File: src/rtl/accel_job_master.sv
// Wishbone classic master that runs one job on the AI accelerator slave:
// load operands, write op and start code, poll status, stream results out.
module accel_job_master #(
    parameter logic [31:0] ADDR_OFFSET = 32'h3000_0000,
    parameter int unsigned DATA_BASE   = 8,
    parameter int unsigned POLL_GAP    = 16,
    parameter int unsigned MAX_POLLS   = 1024,
    parameter int unsigned ACK_TIMEOUT = 255
) (
    input  logic        wb_clk_i,
    input  logic        wb_rst_ni,
    input  logic        start_i,
    input  logic [31:0] op_i,
    input  logic [7:0]  load_words_i,
    input  logic [7:0]  res_base_i,
    input  logic [7:0]  res_words_i,
    output logic        busy_o,
    output logic        done_o,
    output logic [1:0]  err_o,
    input  logic        in_valid_i,
    output logic        in_ready_o,
    input  logic [31:0] in_data_i,
    output logic        out_valid_o,
    input  logic        out_ready_i,
    output logic [31:0] out_data_o,
    output logic        wbm_cyc_o,
    output logic        wbm_stb_o,
    output logic        wbm_we_o,
    output logic [3:0]  wbm_sel_o,
    output logic [31:0] wbm_adr_o,
    output logic [31:0] wbm_dat_o,
    input  logic [31:0] wbm_dat_i,
    input  logic        wbm_ack_i
);

    localparam logic [15:0] GAP_LAST  = 16'(POLL_GAP - 1);
    localparam logic [15:0] POLL_LAST = 16'(MAX_POLLS - 1);
    localparam logic [15:0] ACK_LAST  = 16'(ACK_TIMEOUT - 1);
    localparam logic [31:0] STAT_ADR  = ADDR_OFFSET + 32'd4;

    typedef enum logic [3:0] {
        S_IDLE, S_LOAD_WAIT, S_LOAD_WR, S_OP_WR, S_GO_WR,
        S_POLL_GAP, S_POLL_RD, S_RES_RD, S_RES_OUT, S_FINISH
    } state_t;

    state_t      state;
    logic [31:0] op_q;
    logic [31:0] operand_q;
    logic [7:0]  load_words_q;
    logic [7:0]  res_base_q;
    logic [7:0]  res_words_q;
    logic [7:0]  idx_q;
    logic [15:0] gap_cnt_q;
    logic [15:0] poll_cnt_q;
    logic [15:0] ack_cnt_q;

    logic        bus_state;
    logic        req_we;
    logic [31:0] req_adr;
    logic [31:0] req_dat;
    logic [7:0]  word_idx;
    logic        ack_ok;

    assign ack_ok   = wbm_stb_o && wbm_ack_i;
    assign word_idx = (state == S_RES_RD) ? 8'(res_base_q + idx_q) : idx_q;

    always_comb begin
        bus_state = 1'b1;
        req_we    = 1'b0;
        req_adr   = '0;
        req_dat   = '0;
        unique case (state)
            S_LOAD_WR: begin
                req_we  = 1'b1;
                req_adr = ADDR_OFFSET + 32'(DATA_BASE) + {22'b0, word_idx, 2'b00};
                req_dat = operand_q;
            end
            S_OP_WR: begin
                req_we  = 1'b1;
                req_adr = ADDR_OFFSET;
                req_dat = op_q;
            end
            S_GO_WR: begin
                req_we  = 1'b1;
                req_adr = STAT_ADR;
                req_dat = '1;
            end
            S_POLL_RD: req_adr = STAT_ADR;
            S_RES_RD:  req_adr = ADDR_OFFSET + 32'(DATA_BASE) + {22'b0, word_idx, 2'b00};
            default:   bus_state = 1'b0;
        endcase
    end

    // Each bus state spends its first cycle with stb low and launches from
    // there, which guarantees the idle cycle between back-to-back transfers.
    always_ff @(posedge wb_clk_i or negedge wb_rst_ni) begin
        if (!wb_rst_ni) begin
            state        <= S_IDLE;
            busy_o       <= 1'b0;
            done_o       <= 1'b0;
            err_o        <= '0;
            in_ready_o   <= 1'b0;
            out_valid_o  <= 1'b0;
            out_data_o   <= '0;
            wbm_cyc_o    <= 1'b0;
            wbm_stb_o    <= 1'b0;
            wbm_we_o     <= 1'b0;
            wbm_sel_o    <= '0;
            wbm_adr_o    <= '0;
            wbm_dat_o    <= '0;
            op_q         <= '0;
            operand_q    <= '0;
            load_words_q <= '0;
            res_base_q   <= '0;
            res_words_q  <= '0;
            idx_q        <= '0;
            gap_cnt_q    <= '0;
            poll_cnt_q   <= '0;
            ack_cnt_q    <= '0;
        end else begin
            done_o <= 1'b0;

            if (ack_ok) begin
                wbm_cyc_o <= 1'b0;
                wbm_stb_o <= 1'b0;
                wbm_we_o  <= 1'b0;
                wbm_sel_o <= '0;
            end else if (wbm_stb_o) begin
                if (ack_cnt_q == ACK_LAST) begin
                    wbm_cyc_o <= 1'b0;
                    wbm_stb_o <= 1'b0;
                    wbm_we_o  <= 1'b0;
                    wbm_sel_o <= '0;
                    err_o     <= 2'b01;
                    state     <= S_FINISH;
                    done_o    <= 1'b1;
                    busy_o    <= 1'b0;
                end else begin
                    ack_cnt_q <= ack_cnt_q + 16'd1;
                end
            end else if (bus_state) begin
                wbm_cyc_o <= 1'b1;
                wbm_stb_o <= 1'b1;
                wbm_sel_o <= 4'hF;
                wbm_we_o  <= req_we;
                wbm_adr_o <= req_adr;
                wbm_dat_o <= req_dat;
                ack_cnt_q <= '0;
            end

            unique case (state)
                S_IDLE: if (start_i) begin
                    op_q         <= op_i;
                    load_words_q <= load_words_i;
                    res_base_q   <= res_base_i;
                    res_words_q  <= res_words_i;
                    idx_q        <= '0;
                    err_o        <= '0;
                    busy_o       <= 1'b1;
                    if (load_words_i == 8'd0) begin
                        state <= S_OP_WR;
                    end else begin
                        state      <= S_LOAD_WAIT;
                        in_ready_o <= 1'b1;
                    end
                end
                S_LOAD_WAIT: if (in_valid_i) begin
                    operand_q  <= in_data_i;
                    in_ready_o <= 1'b0;
                    state      <= S_LOAD_WR;
                end
                S_LOAD_WR: if (ack_ok) begin
                    if (8'(idx_q + 8'd1) == load_words_q) begin
                        idx_q <= '0;
                        state <= S_OP_WR;
                    end else begin
                        idx_q      <= idx_q + 8'd1;
                        in_ready_o <= 1'b1;
                        state      <= S_LOAD_WAIT;
                    end
                end
                S_OP_WR: if (ack_ok) state <= S_GO_WR;
                S_GO_WR: if (ack_ok) begin
                    gap_cnt_q  <= '0;
                    poll_cnt_q <= '0;
                    state      <= S_POLL_GAP;
                end
                S_POLL_GAP: begin
                    if (gap_cnt_q == GAP_LAST) state <= S_POLL_RD;
                    else gap_cnt_q <= gap_cnt_q + 16'd1;
                end
                S_POLL_RD: if (ack_ok) begin
                    if (wbm_dat_i == '0) begin
                        if (res_words_q == 8'd0) begin
                            state  <= S_FINISH;
                            done_o <= 1'b1;
                            busy_o <= 1'b0;
                        end else begin
                            state <= S_RES_RD;
                        end
                    end else if (poll_cnt_q == POLL_LAST) begin
                        err_o  <= 2'b10;
                        state  <= S_FINISH;
                        done_o <= 1'b1;
                        busy_o <= 1'b0;
                    end else begin
                        poll_cnt_q <= poll_cnt_q + 16'd1;
                        gap_cnt_q  <= '0;
                        state      <= S_POLL_GAP;
                    end
                end
                S_RES_RD: if (ack_ok) begin
                    out_data_o  <= wbm_dat_i;
                    out_valid_o <= 1'b1;
                    state       <= S_RES_OUT;
                end
                S_RES_OUT: if (out_ready_i) begin
                    out_valid_o <= 1'b0;
                    if (8'(idx_q + 8'd1) == res_words_q) begin
                        state  <= S_FINISH;
                        done_o <= 1'b1;
                        busy_o <= 1'b0;
                    end else begin
                        idx_q <= idx_q + 8'd1;
                        state <= S_RES_RD;
                    end
                end
                S_FINISH: state <= S_IDLE;
                default:  state <= S_IDLE;
            endcase
        end
    end

endmodule

File: config.mk
export PLATFORM = ihp-sg13g2
export DESIGN_NAME = accel_job_master
export DESIGN_NICKNAME = d
export VERILOG_FILES = /design/src/rtl/accel_job_master.sv
export SDC_FILE = /design/constraint.sdc
export NUM_CORES = 1
export LEC_CHECK = 0
export BUFFER_PORTS_ARGS = -buffer_cell sg13g2_buf_2
export CAP_MARGIN = 20
export CORE_ASPECT_RATIO = 0.7
export CORE_UTILIZATION = 54
export CTS_CLUSTER_SIZE = 6
export DETAILED_ROUTE_END_ITERATION = 8
export PLACE_DENSITY = 0.81
export SLEW_MARGIN = 25
export SYNTH_ARGS = -nofsm -noshare
export SYNTH_HDL_FRONTEND = slang
export SYNTH_SLANG_ARGS = --single-unit
export TNS_END_PERCENT = 20
File: constraint.sdc
create_clock -name wb_clk_i -period 2.5 [get_ports wb_clk_i]
set_input_delay 0.25 -clock wb_clk_i [delete_from_list [all_inputs] [get_ports wb_clk_i]]
set_output_delay 0.25 -clock wb_clk_i [all_outputs]
set_load 0.02 [all_outputs]
Yosys cells after proc, flatten, opt, wreduce, memory -nomap -nowiden
Cells that the tools add are included.

Bits in registers: 257. Input bits: 126. Word-level logic and storage cells: 181.

$add $sub $neg: 6. Equal/unequal tests: 28. Mux-type cells: 96. Bitwise operators: 2. Reduce and logical (&&, ||, !) cells: 27.

Operators by type and width (count): $mux W16 (11); $pmux W32 S3 (1); $pmux W31 S3 (1); $mux W4 (20); $add A16 B1 Y16 const B (3); $mux W8 (6); $pmux W16 S3 (1); $mux W1 (39); $pmux W4 S9 (1); $logic_not A32 Y1 (1); $pmux W16 S2 (1); $add A30 B10 Y31 const A (1); $ne A2 B2 Y1 const B (14); $pmux W8 S3 (1); $mux W2 (9); $eq A16 B10 Y1 const B (1); $eq A16 B4 Y1 const B (1); $eq A16 B8 Y1 const B (1); $eq A4 B3 Y1 const B (4); $eq A8 B8 Y1 (2); $logic_not A8 Y1 (2); $reduce_and A6 Y1 (2); $reduce_bool A3 Y1 (4); $reduce_and A5 Y1 (2); other kinds (18) (30).

Depth between registers and ports, before layout
Gate-level depths: netlist (run 1).

Depth after elaboration: 8. Mapped depth: 14. Mapped depth without buffers: 9.

Worst setup path before layout (run 1)
OpenSTA, ideal clock, no wires.

Path kind: flip-flop to flip-flop. Start point: reg idx_q[1]. End point: reg idx_q[7]. Library setup time: 117 ps. Arrival: 1620 ps. Required time: 2383 ps. Slack: 763 ps. Stages on the path, launching flop included: 14. Path buffers: 4. Clock period less this slack: 1737 ps. Path through: dfrbpq_1 buf_16 and4_1 buf_8 nand3_1 buf_4 xor2_1 a221oi_1 o21ai_1 a21o_1 a221oi_1 buf_4 and3_1 a21o_1.

Word-level cells in the longest chain between the ends: 5. Elaborated cells on any way between the ends: 10. Those cells by class: add/sub (1); eq/ne (3); mux (5); reduce/logical (1).

RTL lines: start, declared (RTL line 52) `logic [7:0] idx_q;`; start signal, assigned (RTL line 177) `idx_q <= idx_q + 8'd1;`; start signal, assigned (RTL line 224) `idx_q <= idx_q + 8'd1;`; $add A8 B1 Y8 (*); $eq A8 B8 Y1 (RTL line 173) `if (8'(idx_q + 8'd1) == load_words_q) begin`; $mux W8 (RTL line 173); $mux W8 (RTL line 172) `S_LOAD_WR: if (ack_ok) begin`; $pmux W8 S3 (RTL line 151) `unique case (state)`.

Every way passes the cells marked *; elsewhere a longest branch is shown, timed or not. The select of a mux whose other input is x is not followed. A chain may end at the register's enable or synchronous reset.

Worst setup path after layout (run 1)
Start point: reg idx_q[0]. End point: reg idx_q[7].

The elaborated chain is that of the path after synthesis.

==> flow_metrics.env, run 1 <==
export IMPL_regArea_um2=11300
export IMPL_layout_nets=1549
export IMPL_worst_ep_arrival_time_ns=2.50
export IMPL_cts_htree_levels=3
export IMPL_ys_ff_latch=231
export IMPL_drive_gt1_share_pct=19.5
export IMPL_coreArea_um2=38300
export IMPL_area_growth_pct=18.8
export IMPL_clk_latency_ns=0.30
export IMPL_fp_dieW_um=271
export IMPL_status="finished, final reports clean"
export IMPL_core_rowCount=43
export IMPL_synth_top_cells_by_area="dfrbpq_1, mux2_1, o21ai_1"
export IMPL_syn_area_per_cell_um2=18.6
export IMPL_initial_core_util_pct=55.0
export IMPL_ys_seq_area_share_pct=53.7
export IMPL_crit_type="reg2reg"
export IMPL_vias=9292
export IMPL_setup_viol=0
export IMPL_die_h_um=200
export IMPL_synth_top_area_cell="dfrbpq_1"
export IMPL_ant_nets=0
export IMPL_cts_sinks=231
export IMPL_die_area_um2=54300
export IMPL_clk_path_buf_depth=3
export IMPL_mostFrequentLayoutCell="dfrbpq_1"
export IMPL_end_kind="flop"
export IMPL_hp_class="in2reg"
export IMPL_cap_violations=0
export IMPL_tap_cells=0
export IMPL_cts_resized=0
export IMPL_ys_types=36
export IMPL_drtIter0Drc=676
export IMPL_wl_per_cell_um=31.0
export IMPL_syn_inst=1133
export IMPL_root_buffer="buf_8"
export IMPL_finalMaxSlewViolations=0
export IMPL_synth_warnings=1
export IMPL_via_per_inst=6.53
export IMPL_fin_area_um2=25100
export IMPL_first_pass_iters=5
export IMPL_synth_top_area_share_pct=53.7
export IMPL_worstMarginPinSlew_ns=0.665
export IMPL_crit_fanout=7
export IMPL_grt_pass1_vias=9613
export IMPL_num_antenna_cells=0
export IMPL_fin_setup_tns_ns=0
export IMPL_antenna_found_initial=0
export IMPL_drv_fanout=0
export IMPL_grt_start_max_net_pins=9
export IMPL_clk_pin_slew_ns=0.02
export IMPL_finalClockSkew_ns=0.0124
export IMPL_overflow=0
export IMPL_hpwlAfterDp_mm=33.9
export IMPL_drt_total_wl_mm=44.0
export IMPL_fin_crit_sh_pct=92.5
export IMPL_hold_viol_final=0
export IMPL_dpl_cell_area_um2=23000
export IMPL_io_buffers=213
export IMPL_cts_tree="done"
export IMPL_nFillCells=1763
export IMPL_ys_flop_type="dfrbpq_1"
export IMPL_holdBufCountCts=0
export IMPL_io_pin_count=235
export IMPL_rsz0062_at_grt="no"
export IMPL_postCtsSetupRepairBufs=0
export IMPL_ir_drop_mv=7.13
export IMPL_slew_headroom_pct=73.5
export IMPL_cts_buffers=48
export IMPL_r2r_setup_slack_ns=0.19
export IMPL_cp_start_kind="flop"
export IMPL_worstPathRequired_ns=2.68
export IMPL_timing_final_crit_period_ns=2.31
export IMPL_p_leak_nw=1020
export IMPL_power_density_nw_per_um2=573
export IMPL_mostFrequentLayoutCells="dfrbpq_1, buf_2, mux2_1, buf_1, o21ai_1"
export IMPL_grt_pass1_wl_mm=67.0
export IMPL_grtUsageTotal_pct=10.4
export IMPL_multi_input_area_um2=8540
export IMPL_gp_congestion=0.554
export IMPL_netlist_area_um2=21100
export IMPL_max_freq_mhz=432
export IMPL_whs_ns=0.109
export IMPL_drc=0
[kinds of logic (layout without fill, tap and decap cells)]
logic type	Yosys count	count (layout)	synth area share (%)
compound gates	202	202	10.1
other cells	1	21	0.0344
xor+xnor	51	51	3.51
simple gates	379	379	16.1
buf+inv	143	413	5.78
mux	126	126	10.8
flops	231	231	53.7
[state kept, by name, summed over array words and instances (netlist names), 2 cells and up]
register	cells
op_q	32
operand_q	32
out_data_o	32
wbm_dat_o	32
ack_cnt_q	16
gap_cnt_q	16
poll_cnt_q	16
wbm_adr_o	10
idx_q	8
load_words_q	8
res_base_q	8
res_words_q	8
state	4
err_o	2
[synth_stat cells, types with 3 or more instances]
cell      instances
buf_4             7
inv_2             3
nand3b_1          9
nor2b_1           8
a22oi_1          10
and2_1           26
mux2_1          126
a221oi_1         40
or2_1             5
a21oi_1          30
nand2_1         102
nand3_1          36
dfrbpq_1        231
inv_1            21
xor2_1           27
or4_1             6
nand4_1          19
nor4_1           32
nand2_2           3
nand2b_1         13
nor2_1           73
or3_1             3
and3_1            9
a21o_1           13
nor3_1           21
buf_1            87
buf_8             6
xnor2_1          24
and4_1           10
o21ai_1         108
nor2_2            3
buf_2            18
[layer usage]
layer,vias to the layer above,track usage [%],wire (µm)
Metal5,-,0,24
Metal2,4330,25.6,23100
Metal3,224,16.8,19700
Metal4,4,0.105,1170
Metal1,4734,-,-
[worst paths after layout]
kind / from / end / depth (start not counted)
hold reg to reg: wbm_dat_o[20] / wbm_dat_o[20] / 2
setup / recovery: idx_q[0] / idx_q[7] / 9
max in group asynchronous: wb_rst_ni / wbm_dat_o[27] / 4
hold / removal: res_base_i[6] / res_base_q[6] / 3
setup reg to reg: idx_q[0] / idx_q[7] / 9
min in group asynchronous: wb_rst_ni / out_data_o[22] / 1
[critical path, cell delays in order, from the launching register on]
cell and delay [ns]:
dfrbpq_1 0.25, and4_1 0.28, nand3_1 0.28, xor2_1 0.16, a221oi_1 0.19, o21ai_1 0.10, a21o_1 0.14, a221oi_1 0.49
and3_1 0.24, a21o_1 0.08
[per-stage QoR]
stage | cells | setup WS, ns | util (%) | total power (W)
finish | 1423 | 0.186 | 65.4 | 0.0143
detailed placement | 1373 | 0.293 | 60.0 | 0.0105
global route | 1423 | 0.0430 | 65.4 | 0.0149
global placement | 1373 | 0.369 | 60.0 | 0.0103
floorplan | 1153 | 0.763 | - | 0.00944
CTS | 1423 | 0.246 | 65.4 | 0.0143
[layout make-up]
type,count,area share [%]
Inverter,24,0.543
Clock buffer,50,8.18
Timing Repair Buffer,339,11.4
Tie cell,21,0.608
Multi-Input combinational cell,758,34.1
Sequential cell,231,45.2
[where the power goes]
group / internal, W / switching, W
logic: 0.00150 / 0.00184
registers: 0.00668 / 0.000550
clock network: 0.00260 / 0.00117
total: 0.0108 / 0.00356
Power figures use the tool's default switching activity.
==> run 2: changes to the inputs <==
--- a/config.mk
+++ b/config.mk
@@ -5,7 +5,7 @@
 export SDC_FILE = /design/constraint.sdc
 export NUM_CORES = 1
 export LEC_CHECK = 0
-export BUFFER_PORTS_ARGS = -buffer_cell sg13g2_buf_2
+export BUFFER_PORTS_ARGS = -buffer_cell sg13g2_buf_4
 export CAP_MARGIN = 20
 export CORE_ASPECT_RATIO = 0.7
 export CORE_UTILIZATION = 54
==> flow_metrics.env, run 2 (synthesis results as in run 1) <==
export IMPL_worstRegToRegCells=9
export IMPL_switchingPower_w=0.00351
export IMPL_postCtsSetupRepairBufs=0
export IMPL_cts_tree="done"
export IMPL_die_area_um2=54300
export IMPL_antenna_found_initial=0
export IMPL_layout_nets=1552
export IMPL_cts_sinks=231
export IMPL_initial_core_util_pct=55.0
export IMPL_path_cells="and4_1 > nand3_1 > xor2_1 > a221oi_1 > o21ai_1 > a21o_1 > a221oi_1 > nand4_1 > o21ai_1"
export IMPL_drive_gt1_share_pct=19.4
export IMPL_stdcell_count=1426
export IMPL_cp_startpoint="idx_q[2]"
export IMPL_cts_htree_levels=3
export IMPL_core_rowCount=43
export IMPL_fin_crit_sh_pct=89.9
export IMPL_ant_nets=0
export IMPL_metal3_length_mm=19.8
export IMPL_coreArea_um2=38300
export IMPL_hpwlAfterDp_mm=33.7
export IMPL_holdPathStages=3
export IMPL_drtIter0Drc=488
export IMPL_r2r_setup_slack_ns=0.25
export IMPL_die_h_um=200
export IMPL_wl_metal2_mm=22.4
export IMPL_p_int_w=0.0110
export IMPL_cap_violations=0
export IMPL_clk_pin_slew_ns=0.02
export IMPL_first_pass_iters=4
export IMPL_rsz0062_at_grt="no"
export IMPL_holdBufCountCts=0
export IMPL_mostFrequentLayoutCell="dfrbpq_1"
export IMPL_drc=0
export IMPL_overflow=0
export IMPL_status="finished, final reports clean"
export IMPL_clockPowerShare_pct=26.1
export IMPL_worstPathRequired_ns=2.66
export IMPL_hp_class="in2reg"
export IMPL_end_kind="flop"
export IMPL_power_density_nw_per_um2=553
export IMPL_cts_resized=0
export IMPL_crit_fanout=8
export IMPL_io_pin_count=235
export IMPL_hold_viol_final=0
export IMPL_dp_cells=1376
export IMPL_grt_pass1_vias=9652
export IMPL_grt_pass1_wl_mm=66.7
export IMPL_cp_start_kind="flop"
export IMPL_grt_start_max_net_pins=9
export IMPL_clk_path_buf_depth=3
export IMPL_pwr_share_seq_pct=49.9
export IMPL_fin_setup_tns_ns=0
export IMPL_grt_use_metal2_pct=24.8
export IMPL_drv_fanout=0
export IMPL_mostFrequentLayoutCells="dfrbpq_1, buf_4, mux2_1, buf_1, o21ai_1"
export IMPL_via_per_inst=6.39
export IMPL_fp_dieW_um=271
export IMPL_wl_per_cell_um=30.2
export IMPL_metal4_length_um=873
export IMPL_combPwrFrac_pct=24.0
export IMPL_hp_start="res_base_i[4]"
export IMPL_nFillCells=1659
export IMPL_finalMaxSlewViolations=0
export IMPL_io_buffers=213
export IMPL_ir_drop_mv=5.83
export IMPL_grt_use_metal3_pct=17.3
export IMPL_r2r_end="idx_q[5]"
export IMPL_drt_total_wl_mm=43.1
export IMPL_tap_cells=0
export IMPL_p_leak_nw=980
export IMPL_cpMaxStageDelayCell="a221oi_1"
export IMPL_whs_endpoint="res_base_q[4]"
export IMPL_timing_final_crit_period_ns=2.25
export IMPL_gp_congestion=0.550
export IMPL_clk_latency_ns=0.30
export IMPL_num_antenna_cells=0
export IMPL_sw_frac_of_total_pct=24.2
export IMPL_worstReg2RegStart="idx_q[2]"
export IMPL_busiest_layer="Metal2"
export IMPL_slowest_delay_ns=0.43
export IMPL_worstMarginPinSlew_ns=0.701
export IMPL_worst_ep_arrival_time_ns=2.41
export IMPL_crit_type="reg2reg"
export IMPL_vias=9115
export IMPL_total_power_w=0.0145
export IMPL_max_freq_mhz=445
export IMPL_cts_buffers=48
export IMPL_root_buffer="buf_8"
export IMPL_grtUsageTotal_pct=10.3
export IMPL_area_growth_pct=24.4
export IMPL_setup_viol=0
export IMPL_finalClockSkew_ns=0.00976
export IMPL_slew_headroom_pct=72.0
export IMPL_metal4_usage_pct=0
## run 2: changes by cell type in the layout (fill, tap and decap cells not counted), sizes merged
| cell | previous run | this run |
|---|---|---|
| buf | 389 | 392 |
## run 2: per-stage QoR
step	hold WS, ns	area (µm²)	utilization, %	setup WS [ns]
after floorplan	0.267	21200	-	0.763
after global placement	0.274	24200	63.1	0.434
after detailed placement	0.280	24200	63.1	0.290
after CTS	0.0843	26200	68.5	0.270
after global routing	0.0789	26200	68.5	0.0780
final	0.111	26200	68.5	0.253
## run 2: how the worst max path moves through the flow
stage | depth (start not counted) | slack, ns | to
after floorplan | 13 | 0.76 | idx_q[7]
after global placement | 9 | 0.43 | idx_q[7]
after detailed placement | 9 | 0.29 | idx_q[5]
after CTS | 9 | 0.27 | idx_q[5]
after global routing | 9 | 0.08 | idx_q[5]
final | 9 | 0.25 | idx_q[5]
## run 2: critical path: cells and delay by family (launching register included)
family / cells / cell delay (ns)
compound gates: 5 / 0.94
simple gates: 3 / 0.77
flops: 1 / 0.27
xor+xnor: 1 / 0.16
## run 2: metal layers
metal   part of all wire [%]  vias to the layer above
Metal2                    52                     4171
Metal5                 0.021                        -
Metal1                     -                     4745
Metal4                   2.0                        2
Metal3                    46                      197
## run 2: cell type report
type | count | area, µm² | share of cell area [%]
Multi-Input combinational cell | 758 | 8540 | 32.6
Timing Repair Buffer | 342 | 4030 | 15.4
Tie cell | 21 | 152 | 0.581
Inverter | 24 | 136 | 0.519
Sequential cell | 231 | 11300 | 43.1
Clock buffer | 50 | 2050 | 7.82
## run 2: power by group through the flow
stage / clock (W) / sequential, W / combinational (W)
floorplan: 0 / 0.00723 / 0.00221
global placement: 0 / 0.00722 / 0.00335
detailed placement: 0 / 0.00725 / 0.00343
CTS: 0.00380 / 0.00723 / 0.00347
global route: 0.00394 / 0.00734 / 0.00379
finish: 0.00378 / 0.00723 / 0.00348
==> run 3: changes to the inputs <==
--- a/config.mk
+++ b/config.mk
@@ -5,13 +5,14 @@
 export SDC_FILE = /design/constraint.sdc
 export NUM_CORES = 1
 export LEC_CHECK = 0
+export ABC_AREA = 1
 export BUFFER_PORTS_ARGS = -buffer_cell sg13g2_buf_4
 export CAP_MARGIN = 20
 export CORE_ASPECT_RATIO = 0.7
 export CORE_UTILIZATION = 54
 export CTS_CLUSTER_SIZE = 6
 export DETAILED_ROUTE_END_ITERATION = 8
-export PLACE_DENSITY = 0.81
+export PLACE_DENSITY = 0.82
 export SLEW_MARGIN = 25
 export SYNTH_ARGS = -nofsm -noshare
 export SYNTH_HDL_FRONTEND = slang
==> flow_metrics.env, run 3 <==
export IMPL_status="finished, final reports clean"
export IMPL_combPwrFrac_pct=24.3
export IMPL_crit_type="reg2reg"
export IMPL_worst_path_most_repeated_cell="nand3_1"
export IMPL_worstMarginPinSlew_ns=0.487
export IMPL_ys_seq_area_share_pct=55.7
export IMPL_drive_gt1_share_pct=21.9
export IMPL_grtUsageTotal_pct=10.3
export IMPL_drc=0
export IMPL_ant_nets=0
export IMPL_path_cells="nand3_1 > nor2_2 > nand3_1 > nand2b_2 > xnor2_1 > xor2_1 > inv_2 > nand3_1 > nand3_1 > buf_1 > buf_1 > mux2_1"
export IMPL_holdBufCountCts=0
export IMPL_sw_frac_of_total_pct=23.7
export IMPL_mostFrequentLayoutCell="dfrbpq_1"
export IMPL_hold_viol_final=0
export IMPL_overflow=0
export IMPL_tap_cells=0
export IMPL_synth_top_area_cell="dfrbpq_1"
export IMPL_die_area_um2=52600
export IMPL_cts_tree="done"
export IMPL_clk_path_buf_depth=3
export IMPL_setup_viol=0
export IMPL_cap_violations=0
export IMPL_ys_ff_latch=231
export IMPL_via_per_inst=6.03
export IMPL_finalClockSkew_ns=0.00847
export IMPL_io_buffers=213
export IMPL_wl_per_cell_um=29.1
export IMPL_pwr_share_seq_pct=50.4
export IMPL_switchingPower_w=0.00353
export IMPL_yosysMostFrequentCell="dfrbpq_1"
export IMPL_root_buffer="buf_8"
export IMPL_synth_top_area_share_pct=55.7
export IMPL_synth_top_cells_by_area="dfrbpq_1, mux2_1, nand2_1"
export IMPL_coreArea_um2=36700
export IMPL_cp_start_kind="flop"
export IMPL_fin_crit_sh_pct=92.8
export IMPL_slew_headroom_pct=80.6
export IMPL_nFillCells=1591
export IMPL_crit_fanout=8
export IMPL_p_leak_nw=923
export IMPL_metal4_length_um=924
export IMPL_core_rowCount=42
export IMPL_p_int_w=0.0113
export IMPL_hpwlAfterDp_mm=32.8
export IMPL_metal3_length_mm=19.0
export IMPL_ir_drop_mv=15.9
export IMPL_ys_flop_type="dfrbpq_1"
export IMPL_cpMaxStageDelayCell="buf_1"
export IMPL_power_density_nw_per_um2=583
export IMPL_cts_sinks=231
export IMPL_grt_start_max_net_pins=9
export IMPL_hp_class="in2reg"
export IMPL_cts_resized=0
export IMPL_grt_pass1_wl_mm=64.1
export IMPL_netlist_top_cells_count="dfrbpq_1, nand2_1, mux2_1"
export IMPL_clk_latency_ns=0.30
export IMPL_synth_warnings=1
export IMPL_syn_area_per_cell_um2=18.1
export IMPL_post_route_util_pct=69.5
export IMPL_clk_pin_slew_ns=0.02
export IMPL_worst_ep_arrival_time_ns=2.50
export IMPL_timing_final_crit_period_ns=2.32
export IMPL_layout_nets=1553
export IMPL_clockPowerShare_pct=25.3
export IMPL_die_h_um=197
export IMPL_fin_setup_tns_ns=0
export IMPL_end_kind="flop"
export IMPL_area_growth_pct=25.8
export IMPL_initial_core_util_pct=55.3
export IMPL_slowest_delay_ns=0.27
export IMPL_gp_congestion=0.575
export IMPL_num_antenna_cells=0
export IMPL_vias=8607
export IMPL_cts_htree_levels=3
export IMPL_worstPathRequired_ns=2.68
export IMPL_netlist_area_um2=20300
export IMPL_drt_total_wl_mm=41.5
export IMPL_grt_pass1_vias=9183
export IMPL_drtIter0Drc=379
export IMPL_syn_inst=1121
export IMPL_first_pass_iters=5
export IMPL_finalMaxSlewViolations=0
export IMPL_cts_buffers=48
export IMPL_whs_ns=0.126
export IMPL_max_freq_mhz=431
export IMPL_wl_metal2_mm=21.6
export IMPL_io_pin_count=235
export IMPL_drv_fanout=0
export IMPL_postCtsSetupRepairBufs=0
export IMPL_antenna_found_initial=0
export IMPL_ys_types=37
export IMPL_fp_dieW_um=267
export IMPL_mostFrequentLayoutCells="dfrbpq_1, buf_4, nand2_1, mux2_1, inv_1"
export IMPL_rsz0062_at_grt="no"
-- run 3: cell count changes in the layout (fill, tap and decap cells not counted), moves of 23 or more --
| cell | delta |
|---|---|
| a21oi_1 | +28 |
| a221oi_1 | -34 |
| and2_1 | -23 |
| buf_1 | -34 |
| inv_1 | +79 |
| nand2_1 | +57 |
| nand3_1 | +28 |
| o21ai_1 | -47 |
-- run 3: path summary, 6_finish.rpt --
path	start	to	slack [ns]	depth (start not counted)
setup / recovery	idx_q[2]	operand_q[30]	0.18	12
max in group asynchronous	wb_rst_ni	operand_q[13]	1.46	5
hold / removal	res_base_i[7]	res_base_q[7]	0.13	3
min in group asynchronous	wb_rst_ni	out_data_o[20]	0.17	1
hold reg to reg	ack_cnt_q[15]	ack_cnt_q[15]	0.29	2
setup reg to reg	idx_q[2]	operand_q[30]	0.18	12
-- run 3: cell type report --
type / instances / area, µm² / share of cell area (%)
flip-flops and latches: 231 / 11300 / 44.3
multi-input cells: 703 / 7550 / 29.6
repair buffers: 310 / 3820 / 15.0
clock buffers: 50 / 2050 / 8.03
inverters: 112 / 639 / 2.50
tie cells: 21 / 152 / 0.597
-- run 3: cells by family (layout without fill, tap and decap cells) --
| logic type | Yosys count | in the layout | share of synthesized area, % |
|---|---|---|---|
| mux | 133 | 133 | 11.9 |
| buf+inv | 186 | 472 | 7.02 |
| compound gates | 135 | 135 | 6.34 |
| xor+xnor | 29 | 29 | 2.07 |
| flops | 231 | 231 | 55.7 |
| simple gates | 406 | 406 | 16.9 |
| other cells | 1 | 21 | 0.0357 |
-- run 3: worst max-delay path, delay by kind of cell, from the launching register on --
| kind | cells | cell delay (ns) |
|---|---|---|
| flops | 1 | 0.24 |
| buf+inv | 3 | 0.54 |
| mux | 1 | 0.21 |
| simple gates | 6 | 0.90 |
| xor+xnor | 2 | 0.30 |
-- run 3: through the flow --
| step | total power, W | std cells | area, µm² | setup slack, ns |
|---|---|---|---|---|
| 2_1_floorplan | 0.00988 | 1141 | 20400 | 0.803 |
| 3_3_place_gp | 0.0110 | 1377 | 23500 | 0.316 |
| 3_5_place_dp | 0.0111 | 1377 | 23500 | 0.242 |
| 4_1_cts | 0.0149 | 1427 | 25500 | 0.194 |
| 5_1_grt | 0.0155 | 1427 | 25500 | 0.000829 |
| 6_report | 0.0149 | 1427 | 25500 | 0.180 |
-- run 3: routing by layer --
layer | track usage [%] | share of wire (%)
Metal3 | 17.2 | 46
Metal4 | 0.141 | 2.2
Metal2 | 24.7 | 52
Metal5 | 0 | 0
-- run 3: power groups by stage --
stage / clock, W / combinational, W / sequential, W
2_1_floorplan: 0 / 0.00238 / 0.00750
3_3_place_gp: 0 / 0.00348 / 0.00751
3_5_place_dp: 0 / 0.00359 / 0.00752
4_1_cts: 0.00379 / 0.00361 / 0.00751
5_1_grt: 0.00392 / 0.00393 / 0.00762
6_report: 0.00376 / 0.00362 / 0.00750
